<file path="config.mk">
export PLATFORM = ihp-sg13g2
export DESIGN_NAME = mac_col_issuer
export DESIGN_NICKNAME = d
export VERILOG_FILES = /design/src/rtl/mac_col_issuer.sv
export SDC_FILE = /design/constraint.sdc
export NUM_CORES = 1
export LEC_CHECK = 0
export ABC_AREA = 0
export BUFFER_PORTS_ARGS = -buffer_cell sg13g2_buf_2
export CAP_MARGIN = 20
export CORE_MARGIN = 24
export CORE_UTILIZATION = 48
export CTS_CLUSTER_DIAMETER = 100
export DETAILED_ROUTE_END_ITERATION = 12
export PLACE_DENSITY_LB_ADDON = 0.12
export SYNTH_ARGS = -nofsm -noshare
export SYNTH_HDL_FRONTEND = slang
export SYNTH_SLANG_ARGS = --single-unit
</file>
<file path="constraint.sdc">
create_clock -name clk -period 1.3 [get_ports clk]
set_input_delay 0.26 -clock clk [delete_from_list [all_inputs] [get_ports clk]]
set_output_delay 0.26 -clock clk [all_outputs]
set_load 0.005 [all_outputs]
</file>
<file path="src/rtl/mac_col_issuer.sv">
// Initiator for the mac_col column chain: streams kernel then query vectors from a
// 1-cycle SRAM onto q_out/o_inst. Optional abort input enabled by MAC_ISSUER_ABORT_EN.
module mac_col_issuer #(
  parameter int bw        = 8,
  parameter int pr        = 8,
  parameter int addr_w    = 8,
  parameter int flush_cyc = 4
) (
  input  logic                 clk,
  input  logic                 reset,
  input  logic                 start,
  input  logic [addr_w-1:0]    k_base,
  input  logic [addr_w-1:0]    k_len,
  input  logic [addr_w-1:0]    q_base,
  input  logic [addr_w-1:0]    q_len,
`ifdef MAC_ISSUER_ABORT_EN
  input  logic                 abort,
`endif
  output logic                 mem_rd_en,
  output logic [addr_w-1:0]    mem_addr,
  input  logic [bw*pr-1:0]     mem_rdata,
  output logic [bw*pr-1:0]     q_out,
  output logic [1:0]           o_inst,
  output logic                 busy,
  output logic                 done
);

  localparam int FW = $clog2(flush_cyc + 3);
  localparam int CW = (addr_w > FW) ? addr_w : FW;
  localparam logic [CW-1:0] FLUSH_LEN = CW'(flush_cyc + 2);
  localparam logic [CW-1:0] CNT_ONE   = CW'(1);

  localparam logic [1:0] T_IDLE = 2'b00;
  localparam logic [1:0] T_LOAD = 2'b01;
  localparam logic [1:0] T_EXEC = 2'b10;

  typedef enum logic [2:0] {
    S_IDLE, S_LOAD, S_GAP, S_EXEC, S_FLUSH, S_DONE
  } state_t;

  state_t              state;
  logic [CW-1:0]       cnt;
  logic [addr_w-1:0]   q_base_r;
  logic [addr_w-1:0]   q_len_r;
  logic [1:0]          tag_p0;
  logic [1:0]          tag_p1;
  logic                abort_req;

`ifdef MAC_ISSUER_ABORT_EN
  assign abort_req = abort;
`else
  assign abort_req = 1'b0;
`endif

  always_ff @(posedge clk) begin
    if (!reset) begin
      state     <= S_IDLE;
      cnt       <= '0;
      q_base_r  <= '0;
      q_len_r   <= '0;
      mem_rd_en <= 1'b0;
      mem_addr  <= '0;
      tag_p0    <= T_IDLE;
      tag_p1    <= T_IDLE;
      o_inst    <= T_IDLE;
      q_out     <= '0;
      busy      <= 1'b0;
      done      <= 1'b0;
    end else begin
      // Stage p0 -> p1: the read issued this cycle returns data next cycle
      tag_p1 <= tag_p0;
      // Stage p1 -> output: register returned data with its tag; idle slots hold q_out
      o_inst <= tag_p1;
      if (tag_p1 != T_IDLE) q_out <= mem_rdata;

      case (state)
        S_IDLE: begin
          if (start) begin
            q_base_r <= q_base;
            q_len_r  <= q_len;
            busy     <= 1'b1;
            if (k_len != '0) begin
              state     <= S_LOAD;
              mem_rd_en <= 1'b1;
              mem_addr  <= k_base;
              cnt       <= CW'(k_len);
              tag_p0    <= T_LOAD;
            end else if (q_len != '0) begin
              state     <= S_EXEC;
              mem_rd_en <= 1'b1;
              mem_addr  <= q_base;
              cnt       <= CW'(q_len);
              tag_p0    <= T_EXEC;
            end else begin
              state <= S_FLUSH;
              cnt   <= FLUSH_LEN;
            end
          end
        end

        S_LOAD: begin
          if (abort_req) begin
            state     <= S_FLUSH;
            mem_rd_en <= 1'b0;
            tag_p0    <= T_IDLE;
            cnt       <= FLUSH_LEN;
          end else if (cnt == CNT_ONE) begin
            state     <= S_GAP;
            mem_rd_en <= 1'b0;
            tag_p0    <= T_IDLE;
          end else begin
            mem_addr <= mem_addr + 1'b1;
            cnt      <= cnt - 1'b1;
          end
        end

        // One bubble between kernel and query words so the column sees a clean switch
        S_GAP: begin
          if (abort_req || q_len_r == '0) begin
            state <= S_FLUSH;
            cnt   <= FLUSH_LEN;
          end else begin
            state     <= S_EXEC;
            mem_rd_en <= 1'b1;
            mem_addr  <= q_base_r;
            cnt       <= CW'(q_len_r);
            tag_p0    <= T_EXEC;
          end
        end

        S_EXEC: begin
          if (abort_req || cnt == CNT_ONE) begin
            state     <= S_FLUSH;
            mem_rd_en <= 1'b0;
            tag_p0    <= T_IDLE;
            cnt       <= FLUSH_LEN;
          end else begin
            mem_addr <= mem_addr + 1'b1;
            cnt      <= cnt - 1'b1;
          end
        end

        S_FLUSH: begin
          if (cnt == CNT_ONE) begin
            state <= S_DONE;
            done  <= 1'b1;
          end else begin
            cnt <= cnt - 1'b1;
          end
        end

        S_DONE: begin
          state <= S_IDLE;
          done  <= 1'b0;
          busy  <= 1'b0;
        end

        default: state <= S_IDLE;
      endcase
    end
  end

endmodule
</file>
Yosys cells after proc, flatten, opt, wreduce, memory -nomap -nowiden
Index checks and enable logic that the tools add are counted.
- bits of input ports: 99
- output and inout bits: 77
- word-level logic and storage cells: 84
- flip-flop bits (word level): 108
- equality and inequality tests: 15
- add/subtract/negate cells: 2
- mux-type cells: 37
- reductions and logical operators: 18
- operators with widths (kind ; number):
    $mux W8 ; 11
    $pmux W8 S4 ; 1
    $pmux W8 S3 ; 1
    $mux W3 ; 7
    $reduce_bool A8 Y1 ; 2
    $pmux W3 S5 ; 1
    $ne A2 B2 Y1 const B ; 7
    $mux W2 ; 5
    $reduce_and A5 Y1 ; 2
    $add A8 B1 Y8 const B ; 1
    $eq A8 B1 Y1 const B ; 1
    $logic_not A8 Y1 ; 1
    $reduce_bool A4 Y1 ; 2
    $sub A8 B1 Y8 const B ; 1
    $mux W1 ; 7
    $eq A3 B2 Y1 const B ; 2
    $eq A3 B3 Y1 const B ; 2
    $pmux W2 S3 ; 1
    $reduce_and A2 Y1 ; 3
    $reduce_bool A2 Y1 ; 3
    $pmux W1 S2 ; 2
    $reduce_and A4 Y1 ; 1
    $reduce_or A2 Y1 ; 2
    $eq A3 B1 Y1 const B ; 1
    5 further kinds ; 5

Longest topological paths before layout
Gate-level depths: netlist (run 1).
- depth in word-level cells: 5
- mapped depth: 9
- gate-level depth less buffers: 6

Least setup slack after synthesis (run 1)
No wires, ideal clock.
- path type: input-to-reg
- start point: input port q_len[0]
- end point: register mem_addr[0]
- data arrival time: 1.187 ns
- stages: 7
- setup time: 0.121 ns
- path slack: -0.008 ns
- buffers on the path: 1
- data required time: 1.179 ns
- cell sequence: or4_1 nor4_2 a21oi_2 and3_1 buf_8 mux2_1 a21oi_2
- word-level cells in the longest chain between the ends: 3
- ends and longest elaborated chain (element ; line ; text):
    from (decl) ; 15 ; input logic [addr_w-1:0] q_len,
    $reduce_bool A8 Y1 ; 88 ; end else if (q_len != '0) begin
    $ne A3 B3 Y1 (no source line) ; n/a ;
    $reduce_and A5 Y1 (no source line) ; n/a ;
    to (signal assigned) ; 85 ; mem_addr <= k_base;
    to (signal assigned) ; 91 ; mem_addr <= q_base;
    to (signal assigned) ; 112 ; mem_addr <= mem_addr + 1'b1;
    to (decl) ; 20 ; output logic [addr_w-1:0] mem_addr,
No other way between the ends.
A chain may end at the register's enable or synchronous reset.

Worst setup path in the final report (run 1)
- start point: register cnt[4]
- end point: register cnt[0]
- word-level cells in the longest chain between the ends: 3
- elaborated cells between the ends (all ways): 5
- those cells by class: eq/ne: 2; mux: 2; reduce/logical: 1
- ends and longest elaborated chain (element ; line ; text):
    from (decl) ; 42 ; logic [CW-1:0] cnt;
    from (signal assigned) ; 86 ; cnt <= CW'(k_len);
    from (signal assigned) ; 92 ; cnt <= CW'(q_len);
    from (signal assigned) ; 113 ; cnt <= cnt - 1'b1;
    $eq A8 B1 Y1 (*) ; 107, 132, 144 ;
    $mux W8 / $ne A2 B2 Y1 (equally long branches) ; n/a ;
    $pmux W8 S4 / $reduce_and A3 Y1 (equally long branches) ; n/a ;
Mark *: on every way between the ends. The rest lies on a longest branch, timed or not.

==> results of run 1 <==
-- cells in the mapped netlist (4+ instances only) --
library cell and n:
a21o_1 6, a21oi_1 105, a221oi_1 10, and2_1 13, buf_1 39, buf_2 10
buf_4 4, buf_8 7, dfrbpq_1 108, inv_1 11, mux2_1 16, nand2_1 117
nand2b_1 7, nand3_1 8, nand3b_1 5, nand4_1 5, nor2_1 26, nor3_1 10
nor4_1 8, o21ai_1 94, or2_1 4
-- how the worst min path moves through the flow --
stage / from / endpoint / cells past startpoint
global route: q_base[7] / q_base_r[7] / 3
finish: q_base[0] / q_base_r[0] / 3
CTS: mem_rdata[10] / q_out[10] / 3
detailed placement: tag_p0[0] / tag_p1[0] / 1
global placement: tag_p0[0] / tag_p1[0] / 1
floorplan: tag_p0[1] / tag_p1[1] / 1
-- report_power, final --
group | switching (mW) | internal, mW
Combinational | 1.98 | 1.69
Sequential | 0.284 | 5.40
Clock | 0.942 | 1.85
Total | 3.21 | 8.93
-- area by class of cell --
cell class                      instances  area (um2)  area share [%]
Timing Repair Buffer                  294        2582           18.66
Clock buffer                           17       749.3           5.416
Clock inverter                          4       21.77          0.1574
Inverter                               13       74.39          0.5377
Tie cell                              108       783.8           5.666
Sequential cell                       108        5293           38.26
Multi-Input combinational cell        459        4331           31.30
-- per-stage QoR --
| stage | cell area (um2) | util (%) |
|---|---|---|
| after floorplan | 11040 | - |
| after global placement | 12950 | 61.76 |
| after detailed placement | 12950 | 61.76 |
| after CTS | 13740 | 65.56 |
| after global routing | 13830 | 66.01 |
| final | 13830 | 66.01 |
-- layer usage --
layer	GRT usage, %	share of wire, %
Metal2	21.85	52
Metal3	14.09	46
Metal4	0.03600	2.2
Metal5	0	0
-- cell usage in the layout, fill, tap and decap left out, types with 4 or more instances in the layout --
master	n
buf_2	190
nand2_1	116
tiehi	108
dfrbpq_1	107
a21oi_1	104
buf_1	96
o21ai_1	94
nor2_1	26
mux2_1	16
buf_16	16
inv_1	15
and2_1	12
a221oi_1	10
nor3_1	9
nand3_1	8
nand2b_1	7
nor4_1	6
a21o_1	6
buf_8	6
nor4_2	5
nand3b_1	5
nand4_1	5
or2_1	4
-- repair_timing --
action                                  in CTS  in global routing
endpoints found under the setup margin       8                 27
resized for setup                            1                 13
pin swaps                                    1                 13
setup buffers                                3                  2
-- sequential cells by signal (all words and copies together), names as in the netlist --
| signal | flops |
|---|---|
| busy | 1 |
| cnt | 8 |
| done | 1 |
| mem_addr | 8 |
| mem_rd_en | 1 |
| o_inst | 2 |
| q_base_r | 8 |
| q_len_r | 8 |
| q_out | 64 |
| state | 3 |
| tag_p0 | 2 |
| tag_p1 | 2 |
-- tightest hold or removal path, cell delays in order --
cell and delay (ps):
buf_2 60, nand2_1 30, a21oi_1 50
-- cell families (layout without fill, tap and decap cells) --
| group | Yosys count | in the layout | synth area share, % |
|---|---|---|---|
| muxes | 16 | 16 | 2.829 |
| xor gates and xnor gates | 4 | 4 | 0.5659 |
| other | 1 | 108 | 0.07073 |
| buffers and inverters | 73 | 328 | 6.543 |
| DFF | 108 | 108 | 51.57 |
| AOI/OAI and AO/OA | 220 | 220 | 20.35 |
| and+or+nand+nor | 219 | 219 | 18.07 |
==> metrics.csv, run 1 <==
metric;value;unit
outcome;finished, violations left;
failing checks;max-fanout violations;
ys flop type;dfrbpq_1;
reg-to-reg startpoint;cnt[4];
final setup violation count;0;
Design Power;12.14;mW
FF+latch count, synth;108;
final hold vios;0;
DR WL Metal4;541;um
clock-pin slew on the worst setup and hold paths;30;ps
total number of yosys warnings;1;
Rel. slew slack;89.15;%
Crit. End Element;flop;
Die Footprint;0.03772;mm2
worst reg2reg endpoint;cnt[0];
CP Buf/Inv Count;2;
Hold Buf Count CTS;0;
Slew @ Worst Pin;272.0;ps
syn_area_per_cell;16.01;um2
post-synthesis sequential area ratio;51.57;%
First DRT Iteration DRCs;304;
Power Density;877.5;mW/mm2
DIE WIDTH;194.2;um
CTS root buf;buf_8;
n_diodes;0;
share of cells above drive strength 1;23.33;%
CTS Sinks;108;
Total GRT Usage;8.782;%
Synth area leaders;dfrbpq_1 (52%), a21oi_1 (9.3%), o21ai_1 (8.3%);
later-pin clock latency in the skew report;290;ps
I/O Pins;176;
first drt pass iteration count;5;
CP Class;reg2reg;
non-filler cells, final;1003;
leakage power;522.4;nW
period utilization;99.17;%
initial antenna violation count;0;
clk buf depth;2;
Worst Setup SP;cnt[4];
final net count;1100;
R2R cell count;8;
FMAX;0.7757;GHz
Metal3 wire len;11.53;mm
fin. max-slew vios;0;
Fin Setup TNS;0;ps
core area;0.02096;mm2
Metal2 WL;12.91;mm
vias in the first global route;5694;
Initial Util;48.95;%
CTS tree;done;
final wirelength;24.98;mm
maximum number of pins on one net before global-route repair;17;
HP Class;in2reg;
CP Max Fanout;6;
VDD IR max;15.02;mV
RSZ-0062 raised after global routing;true;
RD Place Congestion;0.5856;
crit path DAT;1450;ps
wire length per cell;24.91;um
H-Tree Depth;4;
# fillers;1094;
first-pass GRT wire length;37.81;mm
placed insts;978;
CP required;1460;ps
Post-DP HPWL;20.66;mm
Area growth syn-to-layout;34.84;%
vias;5578;
Setup Skew;2.670;ps
cts bufs inserted;17;
min cycle time layout;1289;ps
Antenna Violating Nets Remaining;0;
count of max-cap constraint violations;0;
CP startpoint kind;flop;
Yosys top cell by area;dfrbpq_1;
cell count after synthesis;641;
Cell Rows;38;
TAP cells;0;
Yosys cell types;36;
delay-heaviest family, CP;simple AND/OR/NAND/NOR gates;
CP max stage delay;240;ps
Levels on crit path;8;
Place WS;-48.85;ps
Fin Hold WS;144.0;ps
max-fanout violation count;1;
DIE HEIGHT;194.2;um
number of port buffers;175;
Cell Chain, Critical Path;or4_1 -> nor3_2 -> buf_2 -> o21ai_1 -> a22oi_1 -> buf_8 -> mux2_1 -> a21oi_1;
flop2flop setup slack;10;ps
Mapped Area;0.01026;mm2
area share of the largest cell type after synthesis;51.57;%
Slowest cell on crit path;or4_1;
Overflow after GRT;0;
crit path to;cnt[0];
vias per cell;5.561;
# DRC;0;
worst setup margin;10.78;ps
No activity file was read; power rests on OpenSTA's default activity.
==> run 2: changes to the inputs <==
==> constraint.sdc (replaced) <==
create_clock -name clk -period 1.3 [get_ports clk]
set_input_delay 0.39 -clock clk [delete_from_list [all_inputs] [get_ports clk]]
set_output_delay 0.39 -clock clk [all_outputs]
set_load 0.005 [all_outputs]
==> metrics.csv, run 2 (synthesis results as in run 1) <==
metric;value;unit
outcome;finished, violations left;
failing checks;max-fanout violations;
# DRC;0;
maximum number of pins on one net before global-route repair;17;
min cycle time layout;1257;ps
RD Place Congestion;0.5817;
Area growth syn-to-layout;36.09;%
Post-DP HPWL;20.62;mm
later-pin clock latency in the skew report;300;ps
Antenna Violating Nets Remaining;0;
# fillers;1069;
CTS Sinks;108;
first-pass GRT wire length;37.55;mm
final hold vios;0;
vias in the first global route;5748;
CTS root buf;buf_8;
first drt pass iteration count;4;
CP Class;in2reg;
clock-pin slew on the worst setup and hold paths;30;ps
crit path DAT;1410;ps
number of port buffers;175;
flop2flop setup slack;50;ps
final wirelength;25.12;mm
final net count;1111;
most frequent cells in the layout;buf_2 (192), nand2_1 (116), tiehi (108);
n_diodes;0;
vias per cell;5.493;
fin. max-slew vios;0;
First DRT Iteration DRCs;238;
I/O Pins;176;
H-Tree Depth;4;
RSZ-0062 raised after global routing;true;
core area;0.02096;mm2
Hold Buf Count CTS;0;
Die Footprint;0.03772;mm2
CP Max Fanout;7;
commonest non-fill, non-tap cell in the layout;buf_2;
Fin Setup TNS;0;ps
leakage power;519.8;nW
Biggest register;q_out;
period utilization;96.67;%
Crit. End Element;flop;
Final Cell Area;0.01396;mm2
cts bufs inserted;17;
Slew @ Worst Pin;219.1;ps
FMAX;0.7958;GHz
max FFs per register;64;
Rel. slew slack;91.26;%
HP Class;reg2reg;
clk buf depth;2;
share of cells above drive strength 1;24.46;%
VDD IR max;10.57;mV
Cell Rows;38;
max-fanout violation count;1;
Total GRT Usage;8.748;%
multi-input logic area;0.004356;mm2
DIE HEIGHT;194.2;um
vias;5570;
CP startpoint kind;input pin;
Power Density;871.2;mW/mm2
count of max-cap constraint violations;0;
wire length per cell;24.77;um
DIE WIDTH;194.2;um
final setup violation count;0;
Setup Skew;5.883;ps
CP required;1450;ps
dpl cell area;0.01302;mm2
TAP cells;0;
CTS tree;done;
Initial Util;48.95;%
Overflow after GRT;0;
initial antenna violation count;0;
FF+latch area;0.005303;mm2
## run 2: repair_timing
action | CTS | global route
gates resized for setup | 5 | 17
pin swaps | 0 | 18
endpoints found under the setup margin | 15 | 22
setup buffers | 0 | 8
## run 2: worst max-delay path: stages
cell and delay (ps):
buf_2 70, nor4_2 200, nand2_2 200, buf_2 160
nor3_1 130, o21ai_1 100, a221oi_1 160
## run 2: per-stage QoR
step / std cells / total power, mW / worst slack (ps) / hold slack [ps] / utilization, %
2_1_floorplan: 748 / 8.014 / -137.5 / 253.7 / -
3_3_place_gp: 985 / 9.090 / -178.4 / 266.4 / 62.10
3_5_place_dp: 985 / 9.169 / -226.7 / 265.5 / 62.10
4_1_cts: 1006 / 12.02 / 2.856 / 251.1 / 65.98
5_1_grt: 1014 / 12.75 / -55.20 / 252.1 / 66.62
6_report: 1014 / 12.17 / 43.35 / 270.2 / 66.62
## run 2: worst paths after layout
check,startpoint,endpoint,cells after the start
setup / recovery,k_len[2],state[1],7
hold / removal,tag_p0[1],tag_p1[1],1
setup reg to reg,cnt[3],state[1],8
hold reg to reg,tag_p0[1],tag_p1[1],1
## run 2: cell type report
cell class | count | share of cell area [%]
timing repair buffer | 305 | 19.14
tie | 108 | 5.613
clock buffer | 17 | 5.366
multi-input combinational | 459 | 31.20
inverter | 13 | 0.5457
clock inverter | 4 | 0.1559
sequential | 108 | 37.98
## run 2: per-layer routing
metal / routed length [um] / up-vias / global-route usage [%]
Metal1: - / 2945 / -
Metal2: 12970 / 2509 / 21.46
Metal3: 11610 / 114 / 14.31
Metal4: 537 / 2 / 0
Metal5: 1 / - / 0
## run 2: where the power goes
part	internal [mW]	total [mW]	switching [mW]
sequential	5.41	5.71	0.303
clock	1.85	2.79	0.943
combinational	1.69	3.66	1.97
total	8.95	12.2	3.22
==> run 3: changes to the inputs <==
--- a/config.mk
+++ b/config.mk
@@ -8,8 +8,8 @@
 export ABC_AREA = 0
 export BUFFER_PORTS_ARGS = -buffer_cell sg13g2_buf_2
 export CAP_MARGIN = 20
-export CORE_MARGIN = 24
-export CORE_UTILIZATION = 48
+export CORE_UTILIZATION = 49
+export CTS_BUF_LIST = sg13g2_buf_2 sg13g2_buf_4 sg13g2_buf_8
 export CTS_CLUSTER_DIAMETER = 100
 export DETAILED_ROUTE_END_ITERATION = 12
 export PLACE_DENSITY_LB_ADDON = 0.12
==> metrics.csv, run 3 (synthesis results as in run 1) <==
metric;value;unit
Antenna Violating Nets Remaining;0;
I/O Pins;176;
R2R cell count;8;
Rel. slew slack;86.90;%
First DRT Iteration DRCs;229;
core area;0.02014;mm2
Crit. End Element;flop;
Fin Hold WS;274.0;ps
leakage power;484.4;nW
max-fanout violation count;1;
Area growth syn-to-layout;32.29;%
H-Tree Depth;4;
Design Power;10.90;mW
worst setup margin;-22.02;ps
final hold vios;0;
outcome;finished, violations left;
reg-to-reg startpoint;cnt[2];
CP Max Fanout;6;
CP max stage delay;230;ps
fin. max-slew vios;0;
Power Density;802.7;mW/mm2
CTS tree;done;
delay-heaviest family, CP;compound AO/OA/AOI/OAI gates;
FMAX;0.7564;GHz
most frequent cells in the layout;buf_2 (186), buf_1 (126), nand2_1 (116);
wire length per cell;22.93;um
Switching Fraction;27.50;%
period utilization;101.7;%
Cell Chain, Critical Path;or4_1 -> nor3_2 -> buf_2 -> o21ai_1 -> a22oi_1 -> buf_2 -> o21ai_1 -> a21oi_1;
Total GRT Usage;9.567;%
TAP cells;0;
crit path DAT;1420;ps
CP Class;reg2reg;
Net Switching;2.997;mW
Int Pwr;7.899;mW
final net count;1122;
clk buf depth;2;
Fin Setup TNS;-22.02;ps
non-filler cells, final;1025;
max FFs per register;64;
commonest non-fill, non-tap cell in the layout;buf_2;
Metal3 wire len;10.74;mm
maximum number of pins on one net before global-route repair;17;
CTS Sinks;108;
vias in the first global route;5731;
combinational power share;31.6;%
Clock power frac;16.0;%
Biggest register;q_out;
first drt pass iteration count;5;
vias per cell;5.476;
DR WL Metal4;612;um
CP startpoint kind;flop;
Initial Util;50.95;%
placed insts;997;
RSZ-0062 raised after global routing;true;
RD Place Congestion;0.5289;
Cell Rows;37;
CTS root buf;buf_8;
failing checks;max-fanout violations, negative setup slack;
CP required;1400;ps
Worst Setup SP;cnt[2];
worst reg2reg endpoint;cnt[3];
Flop pwr share;52.4;%
vias;5613;
# DRC;0;
flop2flop setup slack;-20;ps
Setup Skew;3.748;ps
number of port buffers;175;
min cycle time layout;1322;ps
HP Class;reg2reg;
Hold Buf Count CTS;0;
clock-pin slew on the worst setup and hold paths;30;ps
final setup violation count;1;
Place WS;-228.9;ps
Post-DP HPWL;19.42;mm
n_diodes;0;
Die Footprint;0.03229;mm2
count of max-cap constraint violations;0;
Overflow after GRT;0;
DIE HEIGHT;179.7;um
share of cells above drive strength 1;22.24;%
cts bufs inserted;17;
CP Buf/Inv Count;2;
Metal2 WL;12.15;mm
final wirelength;23.51;mm
crit path to;cnt[3];
Slew @ Worst Pin;328.4;ps
VDD IR max;10.80;mV
later-pin clock latency in the skew report;230;ps
Slowest cell on crit path;or4_1;
initial antenna violation count;0;
first-pass GRT wire length;35.77;mm
DIE WIDTH;179.7;um
Levels on crit path;8;
run 3: layout make-up:
| cell class | count | area [um2] |
|---|---|---|
| Multi-Input combinational cell | 459 | 4338 |
| Tie cell | 108 | 783.8 |
| Sequential cell | 108 | 5293 |
| Clock inverter | 4 | 21.77 |
| Fill cell | 1008 | 6566 |
| Clock buffer | 17 | 401.0 |
| Timing Repair Buffer | 316 | 2660 |
| Inverter | 13 | 76.20 |
run 3: worst register-to-register path, stage delays in order, from the launching register on:
cell and delay [ps]:
dfrbpq_2 180, or4_1 230, nor3_2 90, buf_2 100, o21ai_1 70, a22oi_1 190, buf_2 170, o21ai_1 90
a21oi_1 80
run 3: power groups by stage:
stage | Clock (mW) | Combinational [mW] | Sequential (mW)
floorplan | 0 | 2.38 | 5.63
CTS | 1.79 | 3.37 | 5.69
finish | 1.74 | 3.44 | 5.71
global placement | 0 | 3.24 | 5.72
detailed placement | 0 | 3.29 | 5.74
global route | 1.89 | 3.81 | 5.76
run 3: layer usage:
metal / global-route usage, % / share of wire, % / vias to the layer above
Metal2: 23.39 / 52 / 2527
Metal4: 0 / 2.6 / 0
Metal1: - / - / 2967
Metal5: 0 / 0 / -
Metal3: 15.64 / 46 / 119
run 3: timing repair:
| action | in CTS | in global routing |
|---|---|---|
| setup buffers | 2 | 6 |
| resized for setup | 2 | 10 |
| pin swaps | 7 | 17 |
| setup endpoints to repair | 11 | 34 |
run 3: how the worst min path moves through the flow:
| stage | from | endpoint | depth (start not counted) |
|---|---|---|---|
| finish | tag_p0[1] | tag_p1[1] | 1 |
| detailed placement | tag_p0[1] | tag_p1[1] | 1 |
| global route | tag_p0[1] | tag_p1[1] | 1 |
| global placement | tag_p0[1] | tag_p1[1] | 1 |
| CTS | tag_p0[1] | tag_p1[1] | 1 |
| floorplan | tag_p0[1] | tag_p1[1] | 1 |
run 3: per-stage QoR:
stage               area (um2)  util, %
finish                   13570    67.40
global route             13570    67.40
CTS                      13500    67.04
detailed placement       13040    64.74
global placement         13040    64.74
floorplan                11040        -
